$ cat src/rtl/mul_div_unit_if.sv
// rtl/mul_div_unit_if.sv - request/result bundle between control unit and mul_div_unit
//
// Purpose: groups the start/busy/done handshake, the operands and the
// Z-register result outputs of the multiply/divide unit.
// Signals:
//   start        request, sampled only while the unit is idle
//   op           0 = signed multiply, 1 = signed divide
//   a            operand A (Y register): multiplicand or dividend
//   b            operand B (bus): multiplier or divisor
//   busy         high from the accepting edge until done
//   done         one-cycle completion pulse
//   div_by_zero  set with done when a divide had a zero divisor
//   zhi / zlo    product high/low, or remainder/quotient
// Modports: master = control unit side, slave = mul_div_unit side.
interface mul_div_unit_if #(
  parameter int WIDTH = 32
);
  logic             start;
  logic             op;
  logic [WIDTH-1:0] a;
  logic [WIDTH-1:0] b;
  logic             busy;
  logic             done;
  logic             div_by_zero;
  logic [WIDTH-1:0] zhi;
  logic [WIDTH-1:0] zlo;

  modport master (
    output start, op, a, b,
    input  busy, done, div_by_zero, zhi, zlo
  );

  modport slave (
    input  start, op, a, b,
    output busy, done, div_by_zero, zhi, zlo
  );
endinterface

$ cat src/rtl/mul_div_unit.sv
// rtl/mul_div_unit.sv - iterative signed multiply (radix-2 Booth) / restoring divide unit
//
// Purpose: computes a*b (2*WIDTH-bit product) or a/b (quotient truncated toward
// zero, remainder signed like the dividend) over WIDTH iteration cycles and
// writes the result to the Z register pair zhi/zlo.
// Ports:
//   clk    system clock, rising edge
//   clr_n  asynchronous active-low reset
//   bus    mul_div_unit_if.slave: start/op/a/b in, busy/done/div_by_zero/zhi/zlo out
module mul_div_unit #(
  parameter int WIDTH = 32
) (
  input logic           clk,
  input logic           clr_n,
  mul_div_unit_if.slave bus
);
  localparam int CW = $clog2(WIDTH);

  typedef enum logic [2:0] {IDLE, LOAD, CALC, FIX, DONE} state_t;

  state_t           state;
  logic             opr;
  logic [WIDTH-1:0] md;    // mul: multiplicand; div: |divisor| after LOAD
  logic [WIDTH-1:0] lo;    // mul: multiplier / product low; div: quotient
  logic [WIDTH:0]   acc;   // mul: product high (one guard bit); div: remainder
  logic             xb;    // Booth extra bit to the right of lo
  logic             qs;    // quotient sign
  logic             rs;    // remainder sign (dividend sign)
  logic             dz;    // divide-by-zero result pending for done
  logic [CW-1:0]    cnt;

  logic             busy_r;
  logic             done_r;
  logic             dbz_r;
  logic [WIDTH-1:0] zhi_r;
  logic [WIDTH-1:0] zlo_r;

  assign bus.busy        = busy_r;
  assign bus.done        = done_r;
  assign bus.div_by_zero = dbz_r;
  assign bus.zhi         = zhi_r;
  assign bus.zlo         = zlo_r;

  logic [WIDTH:0] md_x;
  logic [WIDTH:0] booth_sum;
  logic [WIDTH:0] rem_sh;
  logic [WIDTH:0] trial;

  always_comb begin
    // The guard bit on the high half keeps -(-2^(W-1)) representable.
    md_x = {md[WIDTH-1], md};
    case ({lo[0], xb})
      2'b01:   booth_sum = acc + md_x;
      2'b10:   booth_sum = acc - md_x;
      default: booth_sum = acc;
    endcase
    rem_sh = {acc[WIDTH-1:0], lo[WIDTH-1]};
    trial  = rem_sh - {1'b0, md};
  end

  always_ff @(posedge clk or negedge clr_n) begin
    if (!clr_n) begin
      state  <= IDLE;
      opr    <= 1'b0;
      md     <= '0;
      lo     <= '0;
      acc    <= '0;
      xb     <= 1'b0;
      qs     <= 1'b0;
      rs     <= 1'b0;
      dz     <= 1'b0;
      cnt    <= '0;
      busy_r <= 1'b0;
      done_r <= 1'b0;
      dbz_r  <= 1'b0;
      zhi_r  <= '0;
      zlo_r  <= '0;
    end else begin
      case (state)
        IDLE: begin
          done_r <= 1'b0;
          // A start overlapping the done pulse is dropped, not queued.
          if (bus.start && !done_r) begin
            md     <= bus.a;
            lo     <= bus.b;
            opr    <= bus.op;
            busy_r <= 1'b1;
            state  <= LOAD;
          end
        end
        LOAD: begin
          cnt <= CW'(WIDTH - 1);
          acc <= '0;
          xb  <= 1'b0;
          dz  <= 1'b0;
          if (!opr) begin
            state <= CALC;
          end else begin
            // Swap roles: md becomes |divisor|, lo becomes |dividend|.
            md <= lo[WIDTH-1] ? -lo : lo;
            lo <= md[WIDTH-1] ? -md : md;
            qs <= md[WIDTH-1] ^ lo[WIDTH-1];
            rs <= md[WIDTH-1];
            if (lo == '0) begin
              zhi_r <= md;
              zlo_r <= '1;
              dz    <= 1'b1;
              state <= DONE;
            end else begin
              state <= CALC;
            end
          end
        end
        CALC: begin
          if (!opr) begin
            acc <= {booth_sum[WIDTH], booth_sum[WIDTH:1]};
            lo  <= {booth_sum[0], lo[WIDTH-1:1]};
            xb  <= lo[0];
          end else begin
            lo  <= {lo[WIDTH-2:0], ~trial[WIDTH]};
            acc <= trial[WIDTH] ? rem_sh : trial;
          end
          if (cnt == '0) state <= FIX;
          else           cnt   <= cnt - 1'b1;
        end
        FIX: begin
          if (!opr) begin
            zhi_r <= acc[WIDTH-1:0];
            zlo_r <= lo;
          end else begin
            zhi_r <= rs ? -acc[WIDTH-1:0] : acc[WIDTH-1:0];
            zlo_r <= qs ? -lo : lo;
          end
          state <= DONE;
        end
        DONE: begin
          done_r <= 1'b1;
          busy_r <= 1'b0;
          dbz_r  <= dz;
          state  <= IDLE;
        end
        default: state <= IDLE;
      endcase
    end
  end
endmodule
$ cat src/flat_wrapper.sv
// flat-port wrapper written by rule: the top's interface ports become plain ports
module mul_div_unit_flat 
#(
  parameter int WIDTH = 32
)
  (clk, clr_n, bus_start, bus_op, bus_a, bus_b, bus_busy, bus_done, bus_div_by_zero, bus_zhi, bus_zlo);
  mul_div_unit_if #(.WIDTH(WIDTH)) bus_i ();
  input logic clk;
  input logic clr_n;
  input wire logic [$bits(bus_i.start)-1:0] bus_start;
  input wire logic [$bits(bus_i.op)-1:0] bus_op;
  input wire logic [$bits(bus_i.a)-1:0] bus_a;
  input wire logic [$bits(bus_i.b)-1:0] bus_b;
  output wire logic [$bits(bus_i.busy)-1:0] bus_busy;
  output wire logic [$bits(bus_i.done)-1:0] bus_done;
  output wire logic [$bits(bus_i.div_by_zero)-1:0] bus_div_by_zero;
  output wire logic [$bits(bus_i.zhi)-1:0] bus_zhi;
  output wire logic [$bits(bus_i.zlo)-1:0] bus_zlo;
  assign bus_i.start = bus_start;
  assign bus_i.op = bus_op;
  assign bus_i.a = bus_a;
  assign bus_i.b = bus_b;
  assign bus_busy = bus_i.busy;
  assign bus_done = bus_i.done;
  assign bus_div_by_zero = bus_i.div_by_zero;
  assign bus_zhi = bus_i.zhi;
  assign bus_zlo = bus_i.zlo;
  mul_div_unit #(.WIDTH(WIDTH)) u_core (.clk(clk), .clr_n(clr_n), .bus(bus_i));
endmodule
$ cat config.mk
export PLATFORM = asap7
export DESIGN_NAME = mul_div_unit_flat
export DESIGN_NICKNAME = d
export VERILOG_FILES = /design/src/rtl/mul_div_unit_if.sv /design/src/rtl/mul_div_unit.sv /design/src/flat_wrapper.sv
export SDC_FILE = /design/constraint.sdc
export NUM_CORES = 1
export LEC_CHECK = 0
export BUFFER_PORTS_ARGS = -buffer_cell BUFx2_ASAP7_75t_R
export CORE_MARGIN = 1
export CORE_UTILIZATION = 50
export CORNER = BC
export DETAILED_ROUTE_END_ITERATION = 12
export PLACE_DENSITY = 0.75
export SYNTH_ARGS = -nofsm -noshare
export SYNTH_HDL_FRONTEND = slang
export SYNTH_SLANG_ARGS = --single-unit
$ cat constraint.sdc
# times in ps, capacitances in fF
create_clock -name clk -period 485 [get_ports clk]
set_input_delay 97 -clock clk [delete_from_list [all_inputs] [get_ports clk]]
set_output_delay 97 -clock clk [all_outputs]
set_load 1 [all_outputs]
# After elaboration in Yosys (flattened, before gate mapping)
# Cells that the tools add are included.
classes:
  n_reduce_logical: 19
  eq_ne: 12
  n_addsub: 7
  mux: 37
  n_bitwise: 2
ops:
  columns: ["cell", "n"]
  rows:
  - ["$mux W32", 15]
  - ["$pmux W32 S2", 3]
  - ["$pmux W33 S2", 2]
  - ["$neg A32 Y32", 3]
  - ["$pmux W32 S3", 1]
  - ["$mux W33", 2]
  - ["$add A33 B33 Y33", 1]
  - ["$sub A33 B32 Y33", 1]
  - ["$sub A33 B33 Y33", 1]
  - ["$logic_not A32 Y1", 1]
  - ["$mux W3", 4]
  - ["$pmux W3 S4", 1]
  - ["$reduce_and A2 Y1", 6]
  - ["$pmux W5 S2", 1]
  - ["$reduce_and A3 Y1", 3]
  - ["$ne A2 B1 Y1 const B", 4]
  - ["$reduce_bool A2 Y1", 4]
  - ["$eq A3 B2 Y1 const B", 2]
  - ["$pmux W1 S2", 3]
  - ["$logic_not A5 Y1", 1]
  - ["$mux W5", 1]
  - ["$sub A5 B1 Y5 const B", 1]
  - ["$mux W1", 4]
  - ["$ne A2 B2 Y1 const B", 2]
  - ["other kinds (10)", 10]
totals:
  input_bits: 68
  ff_bits: 177
  elab_cells: 92

# Longest topological paths before layout
# Gate-level depths: netlist (run 1).
depth:
  word_depth: 4
  ltp_mapped: 17
  mapped_depth_nobuf: 16

# Worst setup path before layout (run 1)
# No wires, ideal clock.
synth_timing:
  kind: "flip-flop to flip-flop"
  start: "register u_core.lo[31]"
  end: "register u_core.acc[23]"
  t_arrival_ps: 422.0
  path_buffers: 3
  stages_incl_launch_ff: 18
  slack_ps: 48.3
  cell_sequence: "DFFASRHQNx1 BUFx2 BUFx2 NAND2x1 FAx1 MAJx2 AOI21x1 OA22x2 AO211x2 AO221x1 AND5x1 OA21x2 OA21x2 OR2x2 BUFx3 AND4x1 OR2x2 OA31x2"
synth_via:
  elab_chain_len: 4
synth_lines:
  columns: ["item", "line", "source"]
  rows:
  - ["start: declaration", "mul_div_unit.sv:24", "logic [WIDTH-1:0] lo;"]
  - ["start signal: assignment", "mul_div_unit.sv:85", "lo <= bus.b;"]
  - ["start signal: assignment", "mul_div_unit.sv:101", "lo <= md[WIDTH-1] ? -md : md;"]
  - ["start signal: assignment", "mul_div_unit.sv:117", "lo <= {booth_sum[0], lo[WIDTH-1:1]};"]
  - ["$sub A33 B32 Y33", "mul_div_unit.sv:58", "trial = rem_sh - {1'b0, md};"]
  - ["$mux W33", "mul_div_unit.sv:121", "acc <= trial[WIDTH] ? rem_sh : trial;"]
  - ["$mux W33", "mul_div_unit.sv:115", "if (!opr) begin"]
  - ["$pmux W33 S2", "mul_div_unit.sv:79", "case (state)"]
  - ["end signal: assignment", "mul_div_unit.sv:116", "acc <= {booth_sum[WIDTH], booth_sum[WIDTH:1]};"]
  - ["end signal: assignment", "mul_div_unit.sv:121", null]
  - ["end: declaration", "mul_div_unit.sv:25", "logic [WIDTH:0] acc;"]
# No other way between the ends.
# A chain may end at the register's enable or synchronous reset.

# Worst setup path after layout (run 1)
layout_timing:
  start: "register u_core.md[2]"
  end: "register u_core.acc[28]"
layout_via:
  elab_chain_len: 4
  word_cells_on_any_way: 7
layout_lines:
  columns: ["item", "line", "source"]
  rows:
  - ["start: declaration", "mul_div_unit.sv:23", "logic [WIDTH-1:0] md;"]
  - ["start signal: assignment", "mul_div_unit.sv:84", "md <= bus.a;"]
  - ["start signal: assignment", "mul_div_unit.sv:100", "md <= lo[WIDTH-1] ? -lo : lo;"]
  - ["$sub A33 B33 Y33 (tied with other cells)", "mul_div_unit.sv:54", "2'b10: booth_sum = acc - md_x;"]
  - ["$pmux W33 S2 / $mux W33 (equally long branches)", "mul_div_unit.sv:52, mul_div_unit.sv:121", null]
  - ["$mux W33 *", "mul_div_unit.sv:115", null]
  - ["$pmux W33 S2 *", "mul_div_unit.sv:79", null]
# Mark *: on every way between the ends. The rest lies on a longest branch, timed or not.

==> results of run 1 <==
## cells by family after synthesis
logic type	Yosys count
adders and majority gates	35
buffers and inverters	408
DFF	177
xor gates and xnor gates	290
other	1
and+or+nand+nor	631
AOI/OAI and AO/OA	777
## report_power, final
group	total [mW]	leakage [nW]	internal, mW	switching, mW
Combinational	6.80	164	3.56	3.24
Clock	0.645	6.86	0.384	0.261
Sequential	1.39	21.1	0.959	0.432
## metrics by stage
stage	area [µm²]	instances
floorplan	298	2495
global placement	304	2667
detailed placement	304	2667
CTS	312	2698
global route	312	2699
finish	312	2699
## per-layer routing
layer,vias up,wire length [µm],track usage (%)
M4,177,1190,3.42
M6,2,0,0.00919
M1,8338,-,-
M5,2,166,2.30
M2,13300,2590,32.1
M7,-,8,0.115
M3,2187,4140,29.5
## synth_stat cells, types with 50 or more instances
cell         number  share of area [%]
XNOR2x2         256                 14
AO21x1          249                7.5
INVx1           195                2.9
BUFx2           192                4.8
DFFASRHQNx1     177                 23
NAND2x1         149                4.5
AND2x2          130                3.9
OA21x2          113                4.0
OA211x2         101                4.1
AND3x1           82                2.5
NOR2x1           72                2.2
AOI21x1          71                2.9
OR3x1            65                2.0
AO221x1          50                2.5
## flip-flops by register name (all words and copies together) (netlist names), 3 cells and up
name	flops
u_core.acc	33
u_core.bus.zhi	32
u_core.bus.zlo	32
u_core.state	3
u_core.md	32
u_core.lo	32
u_core.cnt	5
## area by class of cell
cell class | instances | area [µm²]
tie cells | 177 | 7.74
fillers | 2859 | 259
inverters | 197 | 8.66
well taps | 176 | 5.13
repair buffers | 208 | 16.9
flip-flops and latches | 177 | 67.1
clock inverters | 8 | 1.44
clock buffers | 23 | 6.27
multi-input cells | 1733 | 199
## worst min path at each step
stage                  startpoint                 end  slack (ps)  cells past startpoint
3_5_place_dp   u_core.bus.zlo[14]  u_core.bus.zlo[14]          39                      1
4_1_cts        u_core.bus.zlo[14]  u_core.bus.zlo[14]          39                      1
3_3_place_gp    u_core.bus.zlo[6]   u_core.bus.zlo[6]          38                      1
6_report       u_core.bus.zlo[20]  u_core.bus.zlo[20]          39                      1
5_1_grt         u_core.bus.zlo[6]   u_core.bus.zlo[6]          40                      1
2_1_floorplan  u_core.bus.zlo[10]  u_core.bus.zlo[10]          37                      1
## critical path: stages (launching register included)
cell and delay, ps:
DFFASRHQNx1 59, AND5x2 61, AND4x1 55, AOI221x1 21
OR5x1 45, AND4x1 21, AND4x1 16, OA211x2 28
OR3x1 27, AND4x1 17, OR3x1 25, XNOR2x1 16
OA21x2 17, AO221x1 22
==> results.md, run 1 <==
- CP Capture Type: flip-flop
- CTS tree: built
- Clk sinks: 177
- Slew @ Worst Pin: 270 ps
- Share of layout cells above drive strength 1: 38.7%
- H-tree Lvls: 4
- Most frequent cells in the layout: XNOR2x2, AO21x1, INVx1
- MaxCap Viol Count: 0
- Pwr Density: 28300 mW/mm²
- Placer Congestion: 0.647
- Synth warn: 1
- Worst vdd ir: 7.36 mV
- Post-synthesis instance total: 2319
- Vias: 24000
- Tmin final: 454 ps
- Clock tree buffer depth: 2
- Worst setup path startpoint: u_core.md[2]
- Leak: 192 nW
- Synth-to-Final Area Change: 7.46%
- Worst-Skew Late Latency: 73 ps
- Seq cells post-synth: 177
- R2R Path Start: u_core.md[2]
- Fin util: 54.7%
- Final worst slack: 30.6 ps
- First-pass GRT wire length: 11900 µm
- DR vias/cell: 8.90
- Commonest non-fill, non-tap cell in the layout: XNOR2x2
- Port bufs: 134
- XOR/XNOR share of the synthesized area: 16.0%
- Adder-Cell Fraction of Synth Area: 1.66%
- Chip height: 26.1 µm
- Die Area: 681 µm²
- Final Slew Violations: 0
- DP Worst Slack: 50.0 ps
- Flop-to-flop setup slack: 31 ps
- Fmax: 2200 MHz
- Reg2reg path depth: 13
- Diode count: 0
- Main combinational cell family by area after synthesis: compound AO/OA/AOI/OAI gates
- CTS Buf Count: 17
- HPWL Detailed: 5860 µm
- Status: finished, final reports clean
- CP endpoint: u_core.acc[28]
- Min Hold Slack: 39.1 ps
- Complex-gate fraction of the synthesized area: 30.3%
- Initial DRC Count: 718
- WL per Instance: 3.00 µm
- Clock-pin slew on the worst setup and hold paths: 12 ps
- DRT Wirelength: 8090 µm
- Post-CTS Hold Buffers: 0
- Final period util: 93.7%
- 1st-pass router iterations: 4
- Fin Clk Skew: 17.0 ps
- GRT overflow: 0
- Setup repair bufs after CTS: 0
- WP data arrival: 508 ps
- Fin. Hold Viols: 0
- Slew headroom: 15.5%
- Layout Nets: 2582
- Core box area: 571 µm²
- Die X: 26.1 µm
- CP Max Fanout: 19
- Fraction of registers with async set or reset after synthesis: 100%
- Worst Hold Class: flip-flop to flip-flop
- Row count: 88
- Cts repair resizes: 0
- Largest net degree at the start of global routing: 101
- WP data required: 538 ps
- TNS Setup: 0 ps
- RSZ-0062 raised after global routing: false
- Vias in the first global route: 20700
- Post-synthesis simple-gate area fraction: 20.5%
- ANT nets after route: 0
- Tot Pwr: 8.84 mW
- Tot GR Track Use: 13.9%
- Root buf cell: BUFx8
- Final setup fails: 0
- R2R Path End: u_core.acc[28]
- Critical path launch point type: flip-flop
- Top FF cell, synth: DFFASRHQNx1
- Number of remaining DRC errors: 0
- Setup CP Type: flip-flop to flip-flop
- Register area share after synthesis: 23.1%
- Avg Cell Area, Syn: 0.125 µm²
- Synthesized cell area: 291 µm²
- Initial core utilization: 50.9%
- Num ports: 135
- Unique masters post-synth: 50
Note: power is estimated with default switching activity, not from simulation.
==> run 2: changes to the inputs <==
CORE_UTILIZATION = 30   (was 50)
PLACE_DENSITY = 0.52   (was 0.75)
==> results.md, run 2 (synthesis results as in run 1) <==
- Worst Hold Launch: u_core.bus.zlo[14]
- Die Area: 0.00110 mm² (+61%)
- Port bufs: 134 (unchanged)
- Slew @ Worst Pin: 197 ps (-73.9 ps)
- CP Capture Type: flip-flop
- DRT Wirelength: 9400 µm (+16%)
- Worst vdd ir: 6.31 mV (-14%)
- CTS Buf Count: 17 (unchanged)
- Final period util: 89.8% (-3.9 points)
- WL per Instance: 3.33 µm (+11%)
- Fmax: 2300 MHz (+4.3%)
- Slew headroom: 38.6% (+23 points)
- Setup CP Type: flip-flop to flip-flop
- ANT nets after route: 0 (unchanged)
- Clock power share: 7.3% (about the same)
- Commonest non-fill, non-tap cell in the layout: XNOR2x2
- Worst setup path startpoint: u_core.md[1]
- Tot GR Track Use: 10.0% (-3.9 points)
- Chip height: 33.1 µm (+27%)
- Worst-Skew Late Latency: 79 ps (+6 ps)
- 1st-pass router iterations: 7 (+3)
- Leak: 193 nW (+0.52%)
- Pwr Density: 28300 mW/mm² (-0.11%)
- Vias in the first global route: 20800 (+0.29%)
- Synth-to-Final Area Change: 8.77%
- Critical path launch point type: flip-flop
- Register share of total power: 15.2% (-0.5 points)
- Vias: 24200 (+0.72%)
- NetSw: 4.01 mW (+2.0%)
- Dpl cells: 2792 (+4.7%)
- Max reg flops: 33 (unchanged)
- Fin Clk Skew: 21.4 ps (+4.42 ps)
- Post-CTS Hold Buffers: 0 (unchanged)
- DR vias/cell: 8.56 (-3.7%)
- Root buf cell: BUFx8
- Clock tree buffer depth: 2 (unchanged)
- Largest net degree at the start of global routing: 74 (-27%)
- First-pass GRT wire length: 13400 µm (+13%)
- Row count: 114 (+30%)
- Net Sw Frac: 44.9% (+0.38 points)
- H-tree Lvls: 4 (unchanged)
- Initial core utilization: 30.4% (-20 points)
- WP data arrival: 492 ps (-16 ps)
- Core box area: 956 µm² (+67%)
- Most frequent cells in the layout: XNOR2x2, AO21x1, INVx1
- Clk sinks: 177 (unchanged)
- Initial DRC Count: 629 (-12%)
- Register with the most flip-flops: u_core.acc
- Number of remaining DRC errors: 0 (unchanged)
- Share of layout cells above drive strength 1: 39.1% (+0.36 points)
- Layout Nets: 2596 (+0.54%)
- Fin. Hold Viols: 0 (unchanged)
- DP Worst Slack: 49.9 ps (-0.0454 ps)
- Int Power: 4.92 mW (+0.42%)
- GRT overflow: 0 (unchanged)
- MaxCap Viol Count: 0 (unchanged)
- Non-Filler Instances: 2824 (+4.6%)
- Final Slew Violations: 0 (unchanged)
- Final setup fails: 0 (unchanged)
- HPWL Detailed: 6880 µm (+17%)
- TNS Setup: 0 ps (unchanged)
- Num ports: 135 (unchanged)
- CTS tree: built
- Combinational share of power: 77.5% (+0.5 points)
- CP Max Fanout: 15 (-4)
- Diode count: 0 (unchanged)
- Clock-pin slew on the worst setup and hold paths: 13 ps (about the same)
- Die X: 33.1 µm (+27%)
- Tmin final: 436 ps (-18.8 ps)
- Tot Pwr: 8.94 mW (+1.1%)
- WP data required: 541 ps (+3 ps)
- Flop-to-flop setup slack: 49 ps (+19 ps)
- Worst Hold Class: flip-flop to flip-flop
- R2R Path Start: u_core.md[1]
- Cts repair resizes: 0 (unchanged)
- Placer Congestion: 0.607 (-6.2%)
- Status: finished, final reports clean
- Setup repair bufs after CTS: 0 (unchanged)
- RSZ-0062 raised after global routing: false
- Final worst slack: 49.4 ps (+18.8 ps)
-- run 2: changes by cell type in the layout (fill, tap and decap cells not counted), sizes merged --
cell	before	now
CKINVDC	3	0
BUF	231	245
INV	202	206
-- run 2: layout make-up --
cell class	instances	area, µm²
clock buffers	23	6.27
clock inverters	9	0.831
fillers	4605	640
inverters	197	8.66
multi-input cells	1733	199
flip-flops and latches	177	67.1
well taps	286	8.34
tie cells	177	7.74
repair buffers	222	18.1
-- run 2: power groups by stage --
stage / combinational, mW / sequential [mW] / clock (mW)
floorplan: 6.15 / 1.15 / 0
global placement: 6.83 / 1.37 / 0
detailed placement: 6.85 / 1.37 / 0
CTS: 6.87 / 1.36 / 0.653
global route: 7.15 / 1.38 / 0.676
finish: 6.93 / 1.36 / 0.650
-- run 2: layer usage --
layer | GRT usage, % | vias up | wire length (µm)
M1 | - | 8370 | -
M2 | 23.8 | 14000 | 3660
M7 | 0 | - | 0
M3 | 20.2 | 1648 | 4590
M5 | 1.75 | 0 | 183
M6 | 0 | 0 | 0
M4 | 2.75 | 183 | 961
-- run 2: worst paths after layout --
| check | end | cells after the start |
|---|---|---|
| worst max register to register | u_core.acc[24] | 13 |
| min in group asynchronous | u_core.bus.zhi[12] | 1 |
| worst min register to register | u_core.bus.zlo[14] | 1 |
| max in group asynchronous | u_core.bus.busy | 2 |
| worst min-delay path | u_core.bus.zlo[14] | 1 |
| worst max-delay path | u_core.acc[24] | 13 |
-- run 2: worst max-delay path, cell delays in order, from the launching register on --
cell         delay, ps
DFFASRHQNx1         62
AND5x2              54
AND4x1              53
AOI221x1            20
OR5x1               44
AND4x1              21
AND4x1              16
OA211x2             30
OR3x1               31
AO21x1              20
XNOR2x2             20
AND2x2              16
XNOR2x1             16
AO21x1              16
-- run 2: per-stage QoR --
step,utilization (%),area (µm²),hold WS (ps)
finish,33.1,316,38.4
global route,33.1,316,37.8
CTS,33.1,316,34.2
detailed placement,32.3,309,38.4
global placement,32.3,309,38.4
floorplan,-,298,37.2
==> run 3: changes to the inputs <==
CORE_UTILIZATION = 35   (was 30)
PLACE_DENSITY = 0.58   (was 0.52)
==> results.md, run 3 (synthesis results as in run 1) <==
- Reg2reg path depth: 9 (-4)
- Fmax: 2050 MHz (-11%)
- Cts repair resizes: 0 (unchanged)
- Top cell by count, worst path: AND4x1
- MaxCap Viol Count: 0 (unchanged)
- Clock tree buffer depth: 2 (unchanged)
- Slew headroom: 16.1% (-23 points)
- Row count: 106 (-7.0%)
- Tot GR Track Use: 11.0% (+1.0 points)
- Worst Hold Class: primary input to asynchronous set/reset pin
- CP Max Fanout: 51 (+36)
- WP data arrival: 537 ps (+45 ps)
- Setup repair bufs after CTS: 0 (unchanged)
- Commonest non-fill, non-tap cell in the layout: XNOR2x2
- Core box area: 824 µm² (-14%)
- DRT Wirelength: 8900 µm (-5.3%)
- Fillers: 4024 (-13%)
- Port bufs: 134 (unchanged)
- Tmin final: 488 ps (+52.6 ps)
- Slew @ Worst Pin: 269 ps (+72.1 ps)
- Die Area: 949 µm² (-13%)
- Final period util: 101% (+11 points)
- HPWL Detailed: 6560 µm (-4.6%)
- Number of remaining DRC errors: 0 (unchanged)
- RSZ-0062 raised after global routing: false
- Total length of routed M4 wires: 1020 µm (+6.3%)
- Most frequent cells in the layout: XNOR2x2, AO21x1, INVx1
- Num ports: 135 (unchanged)
- Fin. Hold Viols: 0 (unchanged)
- Worst setup path startpoint: u_core.lo[0]
- Final Slew Violations: 0 (unchanged)
- Critical path launch point type: flip-flop
- Pwr Density: 28200 mW/mm² (-0.47%)
- Design area: 315 µm² (-0.33%)
- H-tree Lvls: 4 (unchanged)
- Status: complete, but fails checks
- R2R Path Start: u_core.lo[0]
- Clk sinks: 177 (unchanged)
- Share of layout cells above drive strength 1: 38.9% (-0.19 points)
- GRT overflow: 0 (unchanged)
- Placer Congestion: 0.592 (-2.5%)
- Leak: 192 nW (-0.57%)
- WL per Instance: 3.18 µm (-4.4%)
- Worst-Skew Late Latency: 67 ps (-12 ps)
- Vias in the first global route: 21100 (+1.5%)
- Final setup fails: 11 (+11)
- CP Capture Type: flip-flop
- ANT nets after route: 0 (unchanged)
- Max reg flops: 33 (unchanged)
- DR vias/cell: 8.57 (about the same)
- Critical Path, Cell by Cell: AND3x4 -> AND5x2 -> AND4x1 -> AND3x1 -> AND4x1 -> AND5x1 -> OAI21x1 -> BUFx6f -> AOI21x1
- Min Hold Slack: 37.1 ps (-1.29 ps)
- Register with the most flip-flops: u_core.acc
- Die X: 30.8 µm (-7.0%)
- Failing checks: setup timing
- WL M2: 3310 µm (-9.5%)
- WP data required: 533 ps (-8 ps)
- Dpl cells: 2764 (-1.0%)
- Largest net degree at the start of global routing: 64 (-14%)
- First-pass GRT wire length: 12900 µm (-3.8%)
- Final worst slack: -3.21 ps (-52.6 ps)
- Layout Nets: 2588 (-0.31%)
- Placed cell area: 307 µm² (-0.51%)
- Diode count: 0 (unchanged)
- Non-Filler Instances: 2796 (-0.99%)
- Chip height: 30.8 µm (-7.0%)
- Fin Clk Skew: 7.53 ps (-13.9 ps)
- Post-CTS Hold Buffers: 0 (unchanged)
- Synth-to-Final Area Change: 8.41%
- Initial core utilization: 35.3% (+4.9 points)
- Wire length on M3: 4390 µm (-4.4%)
- Vias: 23900 (-0.97%)
- Crit-path slowest cell: DFFASRHQNx1
- Setup CP Type: flip-flop to flip-flop
- CTS tree: built
- 1st-pass router iterations: 4 (-3)
- Clock-pin slew on the worst setup and hold paths: 11 ps (about the same)
- Critical path's largest stage delay: 71 ps (+9 ps)
- CTS Buf Count: 17 (unchanged)
- Root buf cell: BUFx8
- Initial DRC Count: 602 (-4.3%)
- Worst vdd ir: 8.12 mV (+29%)
[run 3: path summary, 6_finish.rpt]
check / to / slack, ps
max: u_core.bus.zhi[13] / -3
min: u_core.bus.div_by_zero / 37
max reg2reg: u_core.bus.zhi[13] / -3
min reg2reg: u_core.bus.zlo[8] / 39
max in group asynchronous: u_core.lo[7] / 329
min in group clk: u_core.bus.zlo[8] / 39
[run 3: worst max-delay path, delay by kind of cell (launching register included)]
family                 cells  cell delay [ps]
AO/OA/AOI/OAI              2               42
flip-flops                 1               71
buffers and inverters      1               27
AND/OR/NAND/NOR            6              237
[run 3: routing by layer]
metal  share of wire (%)  track usage [%]
M6                     0                0
M5                   1.9             2.01
M4                    11             3.39
M7                     0                0
M3                    49             22.4
M2                    37             25.7
[run 3: final cells by class]
cell class | instances | area, µm² | area share [%]
tap | 266 | 7.76 | 2.46
sequential | 177 | 67.1 | 21.3
inverter | 197 | 8.66 | 2.75
timing repair buffer | 214 | 17.1 | 5.43
multi-input combinational | 1733 | 199 | 63.2
clock buffer | 19 | 5.77 | 1.83
tie | 177 | 7.74 | 2.46
clock inverter | 13 | 1.85 | 0.588
[run 3: metrics by stage]
step / setup slack, ps / power (mW) / setup TNS [ps] / util, %
2_1_floorplan: 48.3 / 7.31 / 0 / -
3_3_place_gp: 37.5 / 8.13 / 0 / 37.3
3_5_place_dp: 34.2 / 8.16 / 0 / 37.3
4_1_cts: 30.0 / 8.81 / 0 / 38.2
5_1_grt: 1.06 / 9.13 / 0 / 38.2
6_report: -3.21 / 8.87 / -21.6 / 38.2
[run 3: report_power, final]
group          leakage [nW]  internal, mW  switching, mW
logic                   164          3.57           3.29
registers              21.1         0.960          0.411
clock network          6.76         0.362          0.275
